**src/rtl/player_hit_detector.sv**
```systemverilog
// player_hit_detector
//   Player-side receiver of the enemy projectile interface. Each cycle the
//   projectile position is tested against the player hitbox. A hit returns a
//   one-cycle destroy pulse to the invader, takes a life and opens an
//   invulnerability window. Game over is flagged when lives run out.
//
// Ports
//   clk_4               in   game logic clock (rising edge)
//   clr_n               in   synchronous active-low reset
//   play                in   game running; low returns the block to IDLE
//   enemy_projectiles_x in   [9:0] projectile x
//   enemy_projectiles_y in   [9:0] projectile y, 0 = no projectile in flight
//   player_x            in   [9:0] player centre x
//   player_y            in   [9:0] player centre y
//   destroy             out  one-cycle pulse: invader clears its projectile
//   lives               out  [2:0] remaining lives
//   invuln              out  high during the invulnerability window
//   game_over           out  high once all lives are lost
//   hit_count           out  [7:0] hits this game, saturating at 255
module player_hit_detector #(
    parameter int START_LIVES   = 3,
    parameter int HIT_HALF_W    = 8,
    parameter int HIT_HALF_H    = 8,
    parameter int INVULN_CYCLES = 120
) (
    input  logic       clk_4,
    input  logic       clr_n,
    input  logic       play,
    input  logic [9:0] enemy_projectiles_x,
    input  logic [9:0] enemy_projectiles_y,
    input  logic [9:0] player_x,
    input  logic [9:0] player_y,
    output logic       destroy,
    output logic [2:0] lives,
    output logic       invuln,
    output logic       game_over,
    output logic [7:0] hit_count
);

    typedef enum logic [2:0] {
        S_IDLE,
        S_ARMED,
        S_HIT,
        S_INVULN,
        S_OVER
    } state_e;

    localparam logic [2:0]  START_L     = 3'(START_LIVES);
    localparam logic [10:0] HALF_W      = 11'(HIT_HALF_W);
    localparam logic [10:0] HALF_H      = 11'(HIT_HALF_H);
    localparam logic [15:0] INVULN_LOAD = 16'(INVULN_CYCLES - 1);

    state_e      state_q, state_d;
    logic        destroy_q, destroy_d;
    logic [2:0]  lives_q, lives_d;
    logic        invuln_q, invuln_d;
    logic        game_over_q, game_over_d;
    logic [7:0]  hit_count_q, hit_count_d;
    logic [15:0] timer_q, timer_d;

    // Hitbox test. Everything is widened to 11 bits so the absolute
    // difference and the upper bound cannot wrap; the lower bound clamps at 0.
    logic [10:0] ex_w, px_w, ey_w, py_w;
    logic [10:0] dx, y_lo, y_hi;
    logic        hit;

    always_comb begin
        ex_w = {1'b0, enemy_projectiles_x};
        px_w = {1'b0, player_x};
        ey_w = {1'b0, enemy_projectiles_y};
        py_w = {1'b0, player_y};
        dx   = (ex_w >= px_w) ? (ex_w - px_w) : (px_w - ex_w);
        y_lo = (py_w >= HALF_H) ? (py_w - HALF_H) : 11'd0;
        y_hi = py_w + HALF_H;
        hit  = (enemy_projectiles_y != 10'd0) && (dx <= HALF_W) &&
               (ey_w >= y_lo) && (ey_w <= y_hi);
    end

    // State register plus the registered outputs and window timer.
    // NOTE: sequential state uses non-blocking assignments so every flop
    // samples the pre-edge values, independent of statement order.
    always_ff @(posedge clk_4) begin
        if (!clr_n) begin
            state_q     <= S_IDLE;
            destroy_q   <= 1'b0;
            lives_q     <= START_L;
            invuln_q    <= 1'b0;
            game_over_q <= 1'b0;
            hit_count_q <= 8'd0;
            timer_q     <= 16'd0;
        end else begin
            state_q     <= state_d;
            destroy_q   <= destroy_d;
            lives_q     <= lives_d;
            invuln_q    <= invuln_d;
            game_over_q <= game_over_d;
            hit_count_q <= hit_count_d;
            timer_q     <= timer_d;
        end
    end

    // Next-state logic; play=0 overrides everything below reset.
    always_comb begin
        // NOTE: default assignment first so no path leaves state_d unassigned
        // (which would infer a latch).
        state_d = state_q;
        if (!play) begin
            state_d = S_IDLE;
        end else begin
            case (state_q)
                S_IDLE:   state_d = S_ARMED;
                S_ARMED:  if (hit) state_d = S_HIT;
                S_HIT:    state_d = (lives_q == 3'd0) ? S_OVER : S_INVULN;
                S_INVULN: if (timer_q == 16'd0) state_d = S_ARMED;
                S_OVER:   state_d = S_OVER;
                default:  state_d = S_IDLE;
            endcase
        end
    end

    // Output/datapath logic: next values of the registered outputs.
    always_comb begin
        destroy_d   = 1'b0;
        lives_d     = lives_q;
        invuln_d    = invuln_q;
        game_over_d = game_over_q;
        hit_count_d = hit_count_q;
        timer_d     = timer_q;
        if (!play || state_q == S_IDLE) begin
            lives_d     = START_L;
            invuln_d    = 1'b0;
            game_over_d = 1'b0;
            hit_count_d = 8'd0;
            timer_d     = 16'd0;
        end else begin
            case (state_q)
                S_ARMED: begin
                    if (hit) begin
                        destroy_d = 1'b1;
                        if (lives_q != 3'd0) lives_d = lives_q - 3'd1;
                        if (hit_count_q != 8'hFF) hit_count_d = hit_count_q + 8'd1;
                    end
                end
                S_HIT: begin
                    if (lives_q == 3'd0) begin
                        game_over_d = 1'b1;
                    end else begin
                        // Loaded with N-1 and run down to 0: N cycles in INVULN.
                        timer_d  = INVULN_LOAD;
                        invuln_d = 1'b1;
                    end
                end
                S_INVULN: begin
                    if (timer_q == 16'd0) invuln_d = 1'b0;
                    else                  timer_d  = timer_q - 16'd1;
                end
                S_OVER: begin
                    lives_d     = 3'd0;
                    game_over_d = 1'b1;
                end
                default: ;
            endcase
        end
    end

    assign destroy   = destroy_q;
    assign lives     = lives_q;
    assign invuln    = invuln_q;
    assign game_over = game_over_q;
    assign hit_count = hit_count_q;

endmodule
```
**config.mk**
```make
export PLATFORM = ihp-sg13g2
export DESIGN_NAME = player_hit_detector
export DESIGN_NICKNAME = d
export VERILOG_FILES = /design/src/rtl/player_hit_detector.sv
export SDC_FILE = /design/constraint.sdc
export NUM_CORES = 1
export LEC_CHECK = 0
export ABC_CLOCK_PERIOD_IN_PS = 2600
export BUFFER_PORTS_ARGS = -buffer_cell sg13g2_buf_2
export CAP_MARGIN = 20
export CELL_PAD_IN_SITES_DETAIL_PLACEMENT = 0
export CELL_PAD_IN_SITES_GLOBAL_PLACEMENT = 1
export CORE_MARGIN = 20
export CORE_UTILIZATION = 41
export CTS_CLUSTER_SIZE = 8
export DETAILED_ROUTE_END_ITERATION = 16
export PLACE_DENSITY = 0.84
export REMOVE_ABC_BUFFERS = 1
export SETUP_SLACK_MARGIN = 0.5
export SLEW_MARGIN = 5
export SYNTH_ARGS = -nofsm -noshare
export SYNTH_HDL_FRONTEND = slang
export SYNTH_SLANG_ARGS = --single-unit
```
**constraint.sdc**
```tcl
create_clock -name clk_4 -period 2.6 [get_ports clk_4]
set_clock_uncertainty 0.2 [all_clocks]
set_input_delay 0.52 -clock clk_4 [delete_from_list [all_inputs] [get_ports clk_4]]
set_output_delay 0.52 -clock clk_4 [all_outputs]
set_load 0.1 [all_outputs]
```
Word-level counts from Yosys, hierarchy flattened
Index checks and enable logic that the tools add are counted.
Storage, ports and cells
  flip-flop bits (word level): 33
  bits of input ports: 43
  logic and storage cells: 72
Cells by class
  mux-type cells: 18
  add/subtract/negate cells: 7
  bitwise gates (word level): 2
  reduce and logical (&&, ||, !) cells: 22
  eq/ne operators: 11
  magnitude comparators: 5
Operators by type and width (number)
  $mux W16: 2
  $pmux W16 S2: 1
  $mux W11: 2
  $sub A10 B10 Y11: 2
  $logic_not A16 Y1: 1
  $sub A16 B1 Y16 const B: 1
  $mux W3: 5
  $pmux W3 S5: 1
  $ne A2 B2 Y1 const B: 6
  $reduce_and A3 Y1: 4
  $add A10 B4 Y11 const B: 1
  $ge A10 B11 Y1: 1
  $le A10 B11 Y1: 1
  $le A11 B4 Y1 const B: 1
  $sub A10 B4 Y11 const B: 1
  $ge A10 B10 Y1: 1
  $ge A10 B4 Y1 const B: 1
  $reduce_bool A10 Y1: 1
  $add A8 B1 Y8 const B: 1
  $ne A8 B8 Y1 const B: 1
  $eq A3 B2 Y1 const B: 2
  $logic_not A3 Y1: 2
  $pmux W3 S2: 1
  $reduce_and A2 Y1: 3
  other kinds (13): 22

Logic depth before layout (Yosys ltp)
Gate-level depths: netlist (run 1).
  depth in word-level cells: 8
  mapped depth: 14
  depth with buffers taken out: 11

Worst setup path after synthesis (run 1)
No wires, ideal clock.
  path type: input port to flip-flop
  start point: in player_x[3]
  end point: reg hit_count_q[2] (netlist: hit_count[2])
  buffers on the path: 3
  arrival time: 2.404 ns
  required time: 2.275 ns
  cell stages on the path: 14
  slack: -0.129 ns
  path through: buf_8 > xor2_1 > or2_1 > or4_1 > a221oi_1 > or3_1 > buf_8 > mux2_2 > xnor2_1 > nand3_1 > or4_2 > buf_8 > or3_1 > a21oi_2
Between the ends
  longest elaborated chain between the ends: 7
RTL lines
  from (decl): line 31  | input logic [9:0] player_x,
  $sub A10 B10 Y11 or $ge A10 B10 Y1 (tied branches): line 72  | dx = (ex_w >= px_w) ? (ex_w - px_w) : (px_w - ex_w);
  $mux W11 *: line 72
  $le A11 B4 Y1 *: line 75  | hit = (enemy_projectiles_y != 10'd0) && (dx <= HALF_W) &&
  $logic_and A1 B1 Y1 * (2 in series): line 75
  $logic_and A1 B1 Y1 *: line 76  | (ey_w >= y_lo) && (ey_w <= y_hi);
  $reduce_and A3 Y1 (no source line) *
  to (signal assigned): line 97  | hit_count_q <= hit_count_d;
  to (decl): line 58  | logic [7:0] hit_count_q, hit_count_d;
Every way passes the cells marked *; elsewhere a longest branch is shown, timed or not.
A chain may end at the register's enable or synchronous reset.

Worst setup path after layout (run 1)
  start point: in enemy_projectiles_x[4]
  end point: reg hit_count_q[3] (netlist: hit_count[3])
Between the ends
  longest elaborated chain between the ends: 7
RTL lines
  from (decl): line 29  | input logic [9:0] enemy_projectiles_x,
  $sub A10 B10 Y11 or $ge A10 B10 Y1 (tied branches): line 72
  $mux W11 *: line 72
  $le A11 B4 Y1 *: line 75
  $logic_and A1 B1 Y1 * (2 in series): line 75
  $logic_and A1 B1 Y1 *: line 76
  $reduce_and A3 Y1 (no source line) *
Marks and branches as above.

==> impl_metrics.env, run 1 <==
export IMPL_syn_area_um2=6080
export IMPL_cts_buffers=9
export IMPL_pin_count=57
export IMPL_drtPass1Iterations=4
export IMPL_htreeDepth=3
export IMPL_root_buffer="buf_4"
export IMPL_ys_warn_count=1
export IMPL_grt_pass1_vias=3944
export IMPL_drv_fanout=0
export IMPL_rows=31
export IMPL_design_area_um2=8160
export IMPL_tritoncts="done"
export IMPL_ys_types=41
export IMPL_drtIter0Drc=223
export IMPL_grt_max_degree=9
export IMPL_yosysSeqAreaShare_pct=26.6
export IMPL_drive_gt1_share_pct=18.3
export IMPL_die_area_um2=26200
export IMPL_hp_class="register to register"
export IMPL_place_worst_setup_slack_ns=-0.279
export IMPL_clk_path_buf_depth=2
export IMPL_ff2ff_setup_slack_ns=0.52
export IMPL_drv_cap=0
export IMPL_multi_input_area_um2=3950
export IMPL_critPathRequiredTime_ns=2.50
export IMPL_cp_arrival_ns=2.57
export IMPL_wl_mm=14.4
export IMPL_gp_congestion=0.518
export IMPL_worstPathMaxFanout=7
export IMPL_fmax_mhz=374
export IMPL_cts_clk_slew_worst_paths_ns=0.04
export IMPL_drc=0
export IMPL_n_fill_cell=855
export IMPL_maxSlewViolCount=0
export IMPL_failed_checks="negative setup slack"
export IMPL_final_core_util_pct=57.3
export IMPL_grt_antenna_before_repair=0
export IMPL_placed_cell_area_um2=7180
export IMPL_relSlewSlack_pct=88.9
export IMPL_stdcell_count=720
export IMPL_ctsHoldBuffers=0
export IMPL_period_needed_ns=2.67
export IMPL_fin_crit_sh_pct=103
export IMPL_post_drt_wl_per_cell_um=20.0
export IMPL_ant_nets=0
export IMPL_r2r_start="timer_q[4]"
export IMPL_num_vias=4128
export IMPL_gr_total_overflow=0
export IMPL_reg2reg_depth=21
export IMPL_worst_slew_pin_slew_ns=0.277
export IMPL_clock_sinks=33
export IMPL_netlist_instances=487
export IMPL_ys_ff_latch=33
export IMPL_power_density_nw_per_um2=155
export IMPL_fp_dieW_um=162
export IMPL_n_tap_cell=0
export IMPL_hold_viol=0
export IMPL_dp_hpwl_mm=11.0
export IMPL_endpoint="hit_count[3]"
export IMPL_initial_utilization_pct=42.7
export IMPL_num_antenna_cells=0
export IMPL_setup_worst_path_start="enemy_projectiles_x[4]"
export IMPL_r2r_end="timer_q[6]"
export IMPL_start_kind="input port"
export IMPL_clk_latency_ns=0.23
export IMPL_rsz0062_at_grt="true"
export IMPL_coreArea_um2=14200
export IMPL_grt_pass1_wl_mm=22.6
export IMPL_seqCellArea_um2=1620
export IMPL_setup_violations=11
export IMPL_numPortBuffers=56
export IMPL_areaGrowthSynthToFinish_pct=34.2
export IMPL_vias_per_cell=5.73
export IMPL_outcome="finished, violations left"
export IMPL_ir_drop_mv=3.53
export IMPL_die_h_um=162
export IMPL_grt_use_total_pct=7.18
export IMPL_dp_cells=648
export IMPL_critPathCaptureType="register"
export IMPL_avgSynthCellArea_um2=12.5
export IMPL_setup_ws_ns=-0.0721
export IMPL_nets=758
export IMPL_leakagePower_nw=413
export IMPL_path_class="input port to register"
## worst min-delay path by stage
stage / depth (start not counted) / startpoint / end
global route: 1 / timer_q[15] / timer_q[15]
detailed placement: 2 / timer_q[12] / timer_q[12]
global placement: 2 / timer_q[8] / timer_q[8]
floorplan: 2 / timer_q[8] / timer_q[8]
finish: 2 / timer_q[8] / timer_q[8]
CTS: 1 / timer_q[15] / timer_q[15]
## cell families (layout without fill, tap and decap cells)
logic type / Yosys count / count (layout) / synth area share, %
AO/OA/AOI/OAI: 119 / 119 / 20.1
AND/OR/NAND/NOR: 247 / 247 / 38.2
flip-flops: 33 / 33 / 26.6
other: 1 / 33 / 0.119
multiplexers: 6 / 6 / 1.85
buffers and inverters: 70 / 271 / 10.5
XOR/XNOR: 11 / 11 / 2.63
## flip-flops by register name, summed over array words and instances, names as in the netlist
signal     cells
game_over      1
lives          3
destroy        1
invuln         1
timer_q       16
hit_count      8
state_q        3
## layer usage
layer	global-route usage [%]	wire length (µm)	vias up	share of wire [%]
Metal1	-	-	2174	-
Metal2	20.2	8510	1830	59
Metal3	9.71	5280	122	37
Metal4	0.0699	578	2	4.0
Metal5	0	4	-	0.028
## layout by cell type (no fill, tap or decap), types with 3 or more instances in the layout
cell type	instances
buf_1	141
buf_2	66
o21ai_1	51
inv_1	40
nor2_1	40
nand2_1	35
tiehi	33
dfrbpq_1	29
a21oi_1	25
nor2b_1	25
nor3_1	24
a22oi_1	20
nand2b_1	18
nand3_1	14
a221oi_1	14
nor4_1	12
and2_1	11
buf_8	11
buf_4	10
nand4_1	9
nor2b_2	8
nor4_2	7
or3_1	7
a21oi_2	6
or2_1	6
xnor2_1	6
xor2_1	5
nand3b_1	5
or4_1	4
and3_1	4
mux2_1	4
dfrbpq_2	4
nor2_2	3
nand2b_2	3
a21o_1	3
or4_2	3
nor3_2	3
and4_1	3
## metrics by stage
step | setup TNS [ns] | hold slack, ns | power (mW)
floorplan | -0.304 | 0.0821 | 0.846
global placement | -2.22 | 0.0931 | 0.953
detailed placement | -3.11 | 0.0972 | 0.961
CTS | 0 | 0.114 | 1.25
global route | -1.47 | 0.126 | 1.32
finish | -0.414 | 0.117 | 1.26
## where the power goes
part           internal [mW]  total (mW)  switching, mW
Clock                  0.135       0.265          0.130
Combinational          0.156       0.315          0.160
Sequential             0.683       0.684       0.000966
## cell usage after synthesis, drive strengths merged
master / instances / share of area [%]
nand3: 14 / 2.1
nand4: 9 / 1.6
nor3: 27 / 4.0
and2: 11 / 1.6
a221oi: 14 / 3.3
nor2: 43 / 5.3
nor4: 19 / 3.6
or3: 8 / 1.7
dlygate4sd2: 1 / 0.24
a22oi: 20 / 3.6
a21o: 3 / 0.63
or2: 6 / 0.90
nand2b: 21 / 3.2
nand3b: 5 / 1.0
or4: 7 / 1.8
buf: 35 / 7.2
xor2: 5 / 1.2
nor2b: 33 / 5.0
o21ai: 51 / 7.6
mux2: 6 / 1.9
and4: 5 / 1.3
tiehi: 1 / 0.12
xnor2: 6 / 1.4
inv: 34 / 3.0
dfrbpq: 33 / 27
nand2: 35 / 4.2
a21oi: 31 / 5.0
and3: 4 / 0.84
## what timing repair did
action	in CTS	in global routing
setup buffers	23	33
gates resized for setup	25	30
pin swaps	27	20
setup endpoints to repair	28	28
## worst max-delay path, cell delays in order
cell and delay [ns]:
buf_16 0.06, buf_1 0.06, nand2b_1 0.10, a22oi_1 0.10
and4_2 0.22, a221oi_1 0.12, or3_1 0.22, buf_1 0.10
nor4_1 0.22, nor4_2 0.09, xor2_1 0.14, or4_2 0.32
buf_8 0.11, or3_1 0.14, a21oi_2 0.06
## area by class of cell
class | instances | area share (%)
multi-input combinational | 383 | 48.4
clock buffer | 9 | 1.60
tie | 33 | 2.94
clock inverter | 7 | 0.467
timing repair buffer | 221 | 24.4
sequential | 33 | 19.9
inverter | 34 | 2.29
(Power assumes the default switching activity.)
==> inputs of run 2 (changes only) <==
--- a/config.mk
+++ b/config.mk
@@ -6,15 +6,15 @@
 export NUM_CORES = 1
 export LEC_CHECK = 0
 export ABC_CLOCK_PERIOD_IN_PS = 2600
-export BUFFER_PORTS_ARGS = -buffer_cell sg13g2_buf_2
 export CAP_MARGIN = 20
 export CELL_PAD_IN_SITES_DETAIL_PLACEMENT = 0
 export CELL_PAD_IN_SITES_GLOBAL_PLACEMENT = 1
 export CORE_MARGIN = 20
-export CORE_UTILIZATION = 41
+export CORE_UTILIZATION = 44
 export CTS_CLUSTER_SIZE = 8
 export DETAILED_ROUTE_END_ITERATION = 16
-export PLACE_DENSITY = 0.84
+export DONT_BUFFER_PORTS = 1
+export PLACE_DENSITY = 0.83
 export REMOVE_ABC_BUFFERS = 1
 export SETUP_SLACK_MARGIN = 0.5
 export SLEW_MARGIN = 5
==> run 2 against run 1 <==
  * Global-route usage is 0.23 points higher
  * Largest cell class unchanged
  * Setup slack gained 0.14 ns
  * Design area fell by 12%
  * The flow now finishes without violations
  * Clock power is essentially flat
==> impl_metrics.env, run 2 (synthesis gave the netlist of run 1 again) <==
export IMPL_pin_count=57
export IMPL_die_h_um=158
export IMPL_critPathMaxStageDelay_ns=0.31
export IMPL_post_drt_wl_per_cell_um=22.0
export IMPL_top_layer_used="Metal4"
export IMPL_htreeDepth=3
export IMPL_cp_arrival_ns=2.44
export IMPL_rows=30
export IMPL_slowest_stage="or4_2"
export IMPL_grt_antenna_before_repair=0
export IMPL_hold_viol=0
export IMPL_drc=0
export IMPL_vias_per_cell=6.01
export IMPL_clk_path_buf_depth=2
export IMPL_power_density_nw_per_um2=164
export IMPL_cp_depth=12
export IMPL_clk_latency_ns=0.23
export IMPL_wl_metal2_mm=7.56
export IMPL_critPathRequiredTime_ns=2.51
export IMPL_relSlewSlack_pct=79.4
export IMPL_outcome="finished, final reports clean"
export IMPL_n_tap_cell=0
export IMPL_clock_sinks=33
export IMPL_rsz0062_at_grt="true"
export IMPL_die_area_um2=24800
export IMPL_grt_pass1_wl_mm=21.4
export IMPL_reg2reg_depth=24
export IMPL_fp_dieW_um=158
export IMPL_path_class="input port to register"
export IMPL_root_buffer="buf_4"
export IMPL_fin_crit_sh_pct=97.3
export IMPL_numPortBuffers=0
export IMPL_gp_congestion=0.507
export IMPL_ir_drop_mv=3.76
export IMPL_hp_class="register to register"
export IMPL_largest_reg_flops=16
export IMPL_cpLargestDelayFamily="simple AND/OR/NAND/NOR gates"
export IMPL_grt_pass1_vias=3591
export IMPL_worstPathMaxFanout=8
export IMPL_nets=660
export IMPL_route_metal4_wl_um=795
export IMPL_drive_gt1_share_pct=9.97
export IMPL_cts_clk_slew_worst_paths_ns=0.04
export IMPL_drtPass1Iterations=4
export IMPL_wl_mm=13.7
export IMPL_setup_violations=0
export IMPL_cts_buffers=9
export IMPL_areaGrowthSynthToFinish_pct=17.6
export IMPL_finalPower_mw=1.17
export IMPL_tritoncts="done"
export IMPL_critPathCaptureType="register"
export IMPL_drtIter0Drc=216
export IMPL_worst_slew_pin_slew_ns=0.516
export IMPL_start_kind="input port"
export IMPL_path_buf_inv=1
export IMPL_r2r_end="timer_q[11]"
export IMPL_min_delay_start="timer_q[11]"
export IMPL_ff2ff_setup_slack_ns=0.33
export IMPL_worstPathCellList="xor2_1 > or2_1 > or4_1 > a221oi_1 > or3_1 > mux2_2 > xnor2_1 > or2_1 > or4_2 > buf_1 > nor2b_2 > mux2_1"
export IMPL_final_common_cell="buf_1"
export IMPL_top_register="timer_q"
export IMPL_num_vias=3741
export IMPL_period_needed_ns=2.53
export IMPL_hold_depth=2
export IMPL_ant_nets=0
export IMPL_grt_max_degree=12
export IMPL_final_core_util_pct=53.8
export IMPL_drv_cap=0
export IMPL_grt_use_total_pct=7.41
export IMPL_whs_endpoint="timer_q[11]"
export IMPL_ctsHoldBuffers=0
export IMPL_dp_hpwl_mm=10.0
export IMPL_r2r_start="timer_q[4]"
export IMPL_whs_ns=0.123
export IMPL_gr_total_overflow=0
export IMPL_leakagePower_nw=406
export IMPL_layout_common_cells="buf_1, o21ai_1, inv_1"
export IMPL_fmax_mhz=395
export IMPL_stdcell_count=622
export IMPL_metal3_length_mm=5.30
export IMPL_dp_cells=548
export IMPL_num_antenna_cells=0
export IMPL_cp_common_cell="or2_1"
export IMPL_drv_fanout=0
export IMPL_coreArea_um2=13300
export IMPL_initial_utilization_pct=45.8
export IMPL_maxSlewViolCount=0
-- run 2: cell count changes in the layout (fill, tap and decap cells not counted), sizes merged --
| cell | previous run | this run |
|---|---|---|
| buf | 230 | 132 |
-- run 2: where the power goes --
part	internal [mW]	switching [mW]	total (mW)
logic	0.105	0.117	0.223
registers	0.683	0.00190	0.685
clock network	0.135	0.129	0.264
total	0.923	0.249	1.17
-- run 2: area by class of cell --
class	count	area, µm²
Multi-Input combinational cell	383	3970
Tie cell	33	240
Timing Repair Buffer	123	963
Sequential cell	33	1620
Clock inverter	7	38.1
Inverter	34	185
Fill cell	803	6130
Clock buffer	9	131
-- run 2: metrics by stage --
stage | TNS [ns] | worst slack [ns] | cell area, µm²
2_1_floorplan | -0.304 | -0.0862 | 5860
3_3_place_gp | -0.955 | -0.128 | 6340
3_5_place_dp | -2.03 | -0.247 | 6340
4_1_cts | 0 | 0.144 | 7010
5_1_grt | -0.0519 | -0.0239 | 7150
6_report | 0 | 0.0705 | 7150
-- run 2: routing by layer --
| metal | vias up | global-route usage (%) |
|---|---|---|
| Metal3 | 126 | 10.4 |
| Metal1 | 1977 | - |
| Metal5 | - | 0 |
| Metal4 | 0 | 0.581 |
| Metal2 | 1638 | 19.9 |
-- run 2: worst max path at each step --
stage	startpoint	to	slack (ns)
after detailed placement	player_x[4]	hit_count[4]	-0.25
final	enemy_projectiles_x[3]	hit_count[0]	0.07
after global routing	player_x[4]	hit_count[0]	-0.02
after global placement	player_x[4]	hit_count[3]	-0.13
after CTS	player_x[4]	hit_count[0]	0.14
after floorplan	player_x[5]	hit_count[1]	-0.09
-- run 2: worst register-to-register path: cells and delay by family (launching register included) --
family	cells	stage delay (ns)
and+or+nand+nor	4	0.43
AOI/OAI and AO/OA	2	0.17
buffers and inverters	18	1.15
DFF	1	0.20
-- run 2: what timing repair did --
action,in CTS,in global routing
setup endpoints to repair,29,28
setup buffers,50,8
hold endpoints to repair,0,0
gates resized for setup,20,12
pin swaps,18,9
==> inputs of run 3 (changes only) <==
--- a/config.mk
+++ b/config.mk
@@ -10,11 +10,12 @@
 export CELL_PAD_IN_SITES_DETAIL_PLACEMENT = 0
 export CELL_PAD_IN_SITES_GLOBAL_PLACEMENT = 1
 export CORE_MARGIN = 20
-export CORE_UTILIZATION = 44
+export CORE_UTILIZATION = 45
+export CTS_BUF_LIST = sg13g2_buf_8
 export CTS_CLUSTER_SIZE = 8
 export DETAILED_ROUTE_END_ITERATION = 16
 export DONT_BUFFER_PORTS = 1
-export PLACE_DENSITY = 0.83
+export PLACE_DENSITY = 0.84
 export REMOVE_ABC_BUFFERS = 1
 export SETUP_SLACK_MARGIN = 0.5
 export SLEW_MARGIN = 5
==> run 3 against run 2 <==
  * Cell count shrank 3.9%
  * Critical path type unchanged
  * Critical path depth up 1
  * Global-route usage decreased by 0.15 points
  * Fmax fell by 2.6%
  * Non-clock buffer count down 24
==> impl_metrics.env, run 3 (synthesis gave the netlist of run 1 again) <==
export IMPL_hold_depth=2
export IMPL_path_class="input port to register"
export IMPL_tritoncts="done"
export IMPL_post_drt_wl_per_cell_um=21.8
export IMPL_num_vias=3596
export IMPL_drv_cap=0
export IMPL_slowest_stage="or4_1"
export IMPL_top_register="timer_q"
export IMPL_finalPower_mw=1.32
export IMPL_design_area_um2=7070
export IMPL_layout_common_cells="buf_1, o21ai_1, inv_1"
export IMPL_coreArea_um2=13100
export IMPL_critPathRequiredTime_ns=2.44
export IMPL_hold_viol=0
export IMPL_die_area_um2=24400
export IMPL_drc=0
export IMPL_dp_hpwl_mm=10.1
export IMPL_pwr_share_seq_pct=52.0
export IMPL_setup_violations=0
export IMPL_fmax_mhz=385
export IMPL_wl_mm=13.0
export IMPL_r2r_end="timer_q[11]"
export IMPL_min_delay_start="timer_q[7]"
export IMPL_placed_cell_area_um2=6340
export IMPL_clk_latency_ns=0.17
export IMPL_combPwrFrac_pct=16.8
export IMPL_drtIter0Drc=292
export IMPL_n_tap_cell=0
export IMPL_clk_path_buf_depth=2
export IMPL_r2r_start="timer_q[4]"
export IMPL_relSlewSlack_pct=79.4
export IMPL_initial_utilization_pct=46.3
export IMPL_pin_count=57
export IMPL_intPower_mw=1.05
export IMPL_worst_slew_pin_slew_ns=0.516
export IMPL_fin_crit_sh_pct=99.9
export IMPL_clock_sinks=33
export IMPL_cp_arrival_ns=2.44
export IMPL_cts_buffers=9
export IMPL_power_share_clock_pct=31.2
export IMPL_whs_endpoint="timer_q[7]"
export IMPL_netSwitchingFraction_pct=20.3
export IMPL_worstPathMaxFanout=7
export IMPL_reg2reg_depth=20
export IMPL_numPortBuffers=0
export IMPL_vias_per_cell=6.01
export IMPL_drv_fanout=0
export IMPL_gr_total_overflow=0
export IMPL_drive_gt1_share_pct=11.9
export IMPL_period_needed_ns=2.60
export IMPL_worstPathCellList="nand2b_2 > a221oi_1 > or4_1 > a221oi_1 > or3_1 > mux2_2 > xnor2_1 > nand3_1 > buf_1 > or4_2 > buf_8 > or3_1 > a21oi_2"
export IMPL_gp_congestion=0.506
export IMPL_stdcell_count=598
export IMPL_power_density_nw_per_um2=187
export IMPL_grt_use_total_pct=7.27
export IMPL_hp_class="register to register"
export IMPL_ant_nets=0
export IMPL_outcome="finished, final reports clean"
export IMPL_dp_cells=548
export IMPL_num_antenna_cells=0
export IMPL_htreeDepth=3
export IMPL_cts_clk_slew_worst_paths_ns=0.03
export IMPL_whs_ns=0.124
export IMPL_nets=636
export IMPL_grt_max_degree=12
export IMPL_start_kind="input port"
export IMPL_leakagePower_nw=405
export IMPL_maxSlewViolCount=0
export IMPL_critPathCaptureType="register"
export IMPL_final_common_cell="buf_1"
export IMPL_rsz0062_at_grt="true"
export IMPL_ir_drop_mv=2.00
export IMPL_fp_dieW_um=156
export IMPL_areaGrowthSynthToFinish_pct=16.4
export IMPL_grt_pass1_wl_mm=20.9
export IMPL_drtPass1Iterations=4
export IMPL_grt_pass1_vias=3466
export IMPL_die_h_um=156
export IMPL_rows=30
export IMPL_grt_antenna_before_repair=0
export IMPL_root_buffer="buf_8"
export IMPL_p_sw_mw=0.269
export IMPL_largest_reg_flops=16
export IMPL_critPathMaxStageDelay_ns=0.25
export IMPL_ff2ff_setup_slack_ns=0.39
export IMPL_setup_tns_ns=0
run 3: changes by cell type in the layout (fill, tap and decap cells not counted), moves of 2 or more:
cell,previous run,this run
buf_4,10,0
buf_1,111,75
nor4_1,9,11
nor4_2,10,8
buf_8,3,14
buf_2,8,19
run 3: cell type report:
| type | instances | area (µm²) |
|---|---|---|
| inverters | 34 | 185 |
| clock buffers | 9 | 212 |
| flip-flops and latches | 33 | 1620 |
| tie cells | 33 | 240 |
| repair buffers | 99 | 835 |
| clock inverters | 7 | 38.1 |
| fillers | 790 | 6050 |
| multi-input cells | 383 | 3940 |
run 3: worst max-delay path, delay by kind of cell:
family,cells,cell delay [ns]
mux,1,0.21
simple gates,6,1.04
buf+inv,2,0.19
xor+xnor,1,0.08
compound gates,3,0.40
run 3: worst max-delay path by stage:
stage	startpoint	to	slack, ns	depth (start not counted)
3_3_place_gp	enemy_projectiles_x[0]	hit_count[4]	-0.11	13
6_report	enemy_projectiles_x[0]	hit_count[3]	0.003	13
5_1_grt	enemy_projectiles_x[0]	lives[2]	-0.10	13
3_5_place_dp	player_x[4]	lives[2]	-0.19	13
4_1_cts	player_x[4]	hit_count[3]	0.05	12
2_1_floorplan	player_x[5]	hit_count[1]	-0.09	11
run 3: routing by layer:
metal / GRT usage, % / vias to the layer above / wire length [µm]
Metal5: 0 / - / 0
Metal1: - / 1930 / -
Metal4: 0 / 0 / 631
Metal3: 10.0 / 108 / 5140
Metal2: 20.3 / 1558 / 7270
run 3: repair_timing:
action / 4_1_cts / 5_1_grt
setup buffers: 19 / 15
gates resized for setup: 10 / 31
hold buffers: 0 / 0
endpoints found under the hold margin: 0 / 0
pin swaps: 20 / 19
setup endpoints to repair: 28 / 28
run 3: stage by stage:
step                util (%)  worst slack (ns)
finish                  53.9           0.00310
CTS                     51.9            0.0527
global placement        48.4            -0.114
detailed placement      48.4            -0.194
floorplan                  -           -0.0862
global route            53.9            -0.102
run 3: power groups by stage:
| stage | registers [mW] | clock network [mW] | logic [mW] |
|---|---|---|---|
| floorplan | 0.695 | 0 | 0.151 |
| global placement | 0.693 | 0 | 0.204 |
| detailed placement | 0.693 | 0 | 0.209 |
| CTS | 0.687 | 0.421 | 0.215 |
| global route | 0.687 | 0.444 | 0.246 |
| finish | 0.687 | 0.413 | 0.222 |
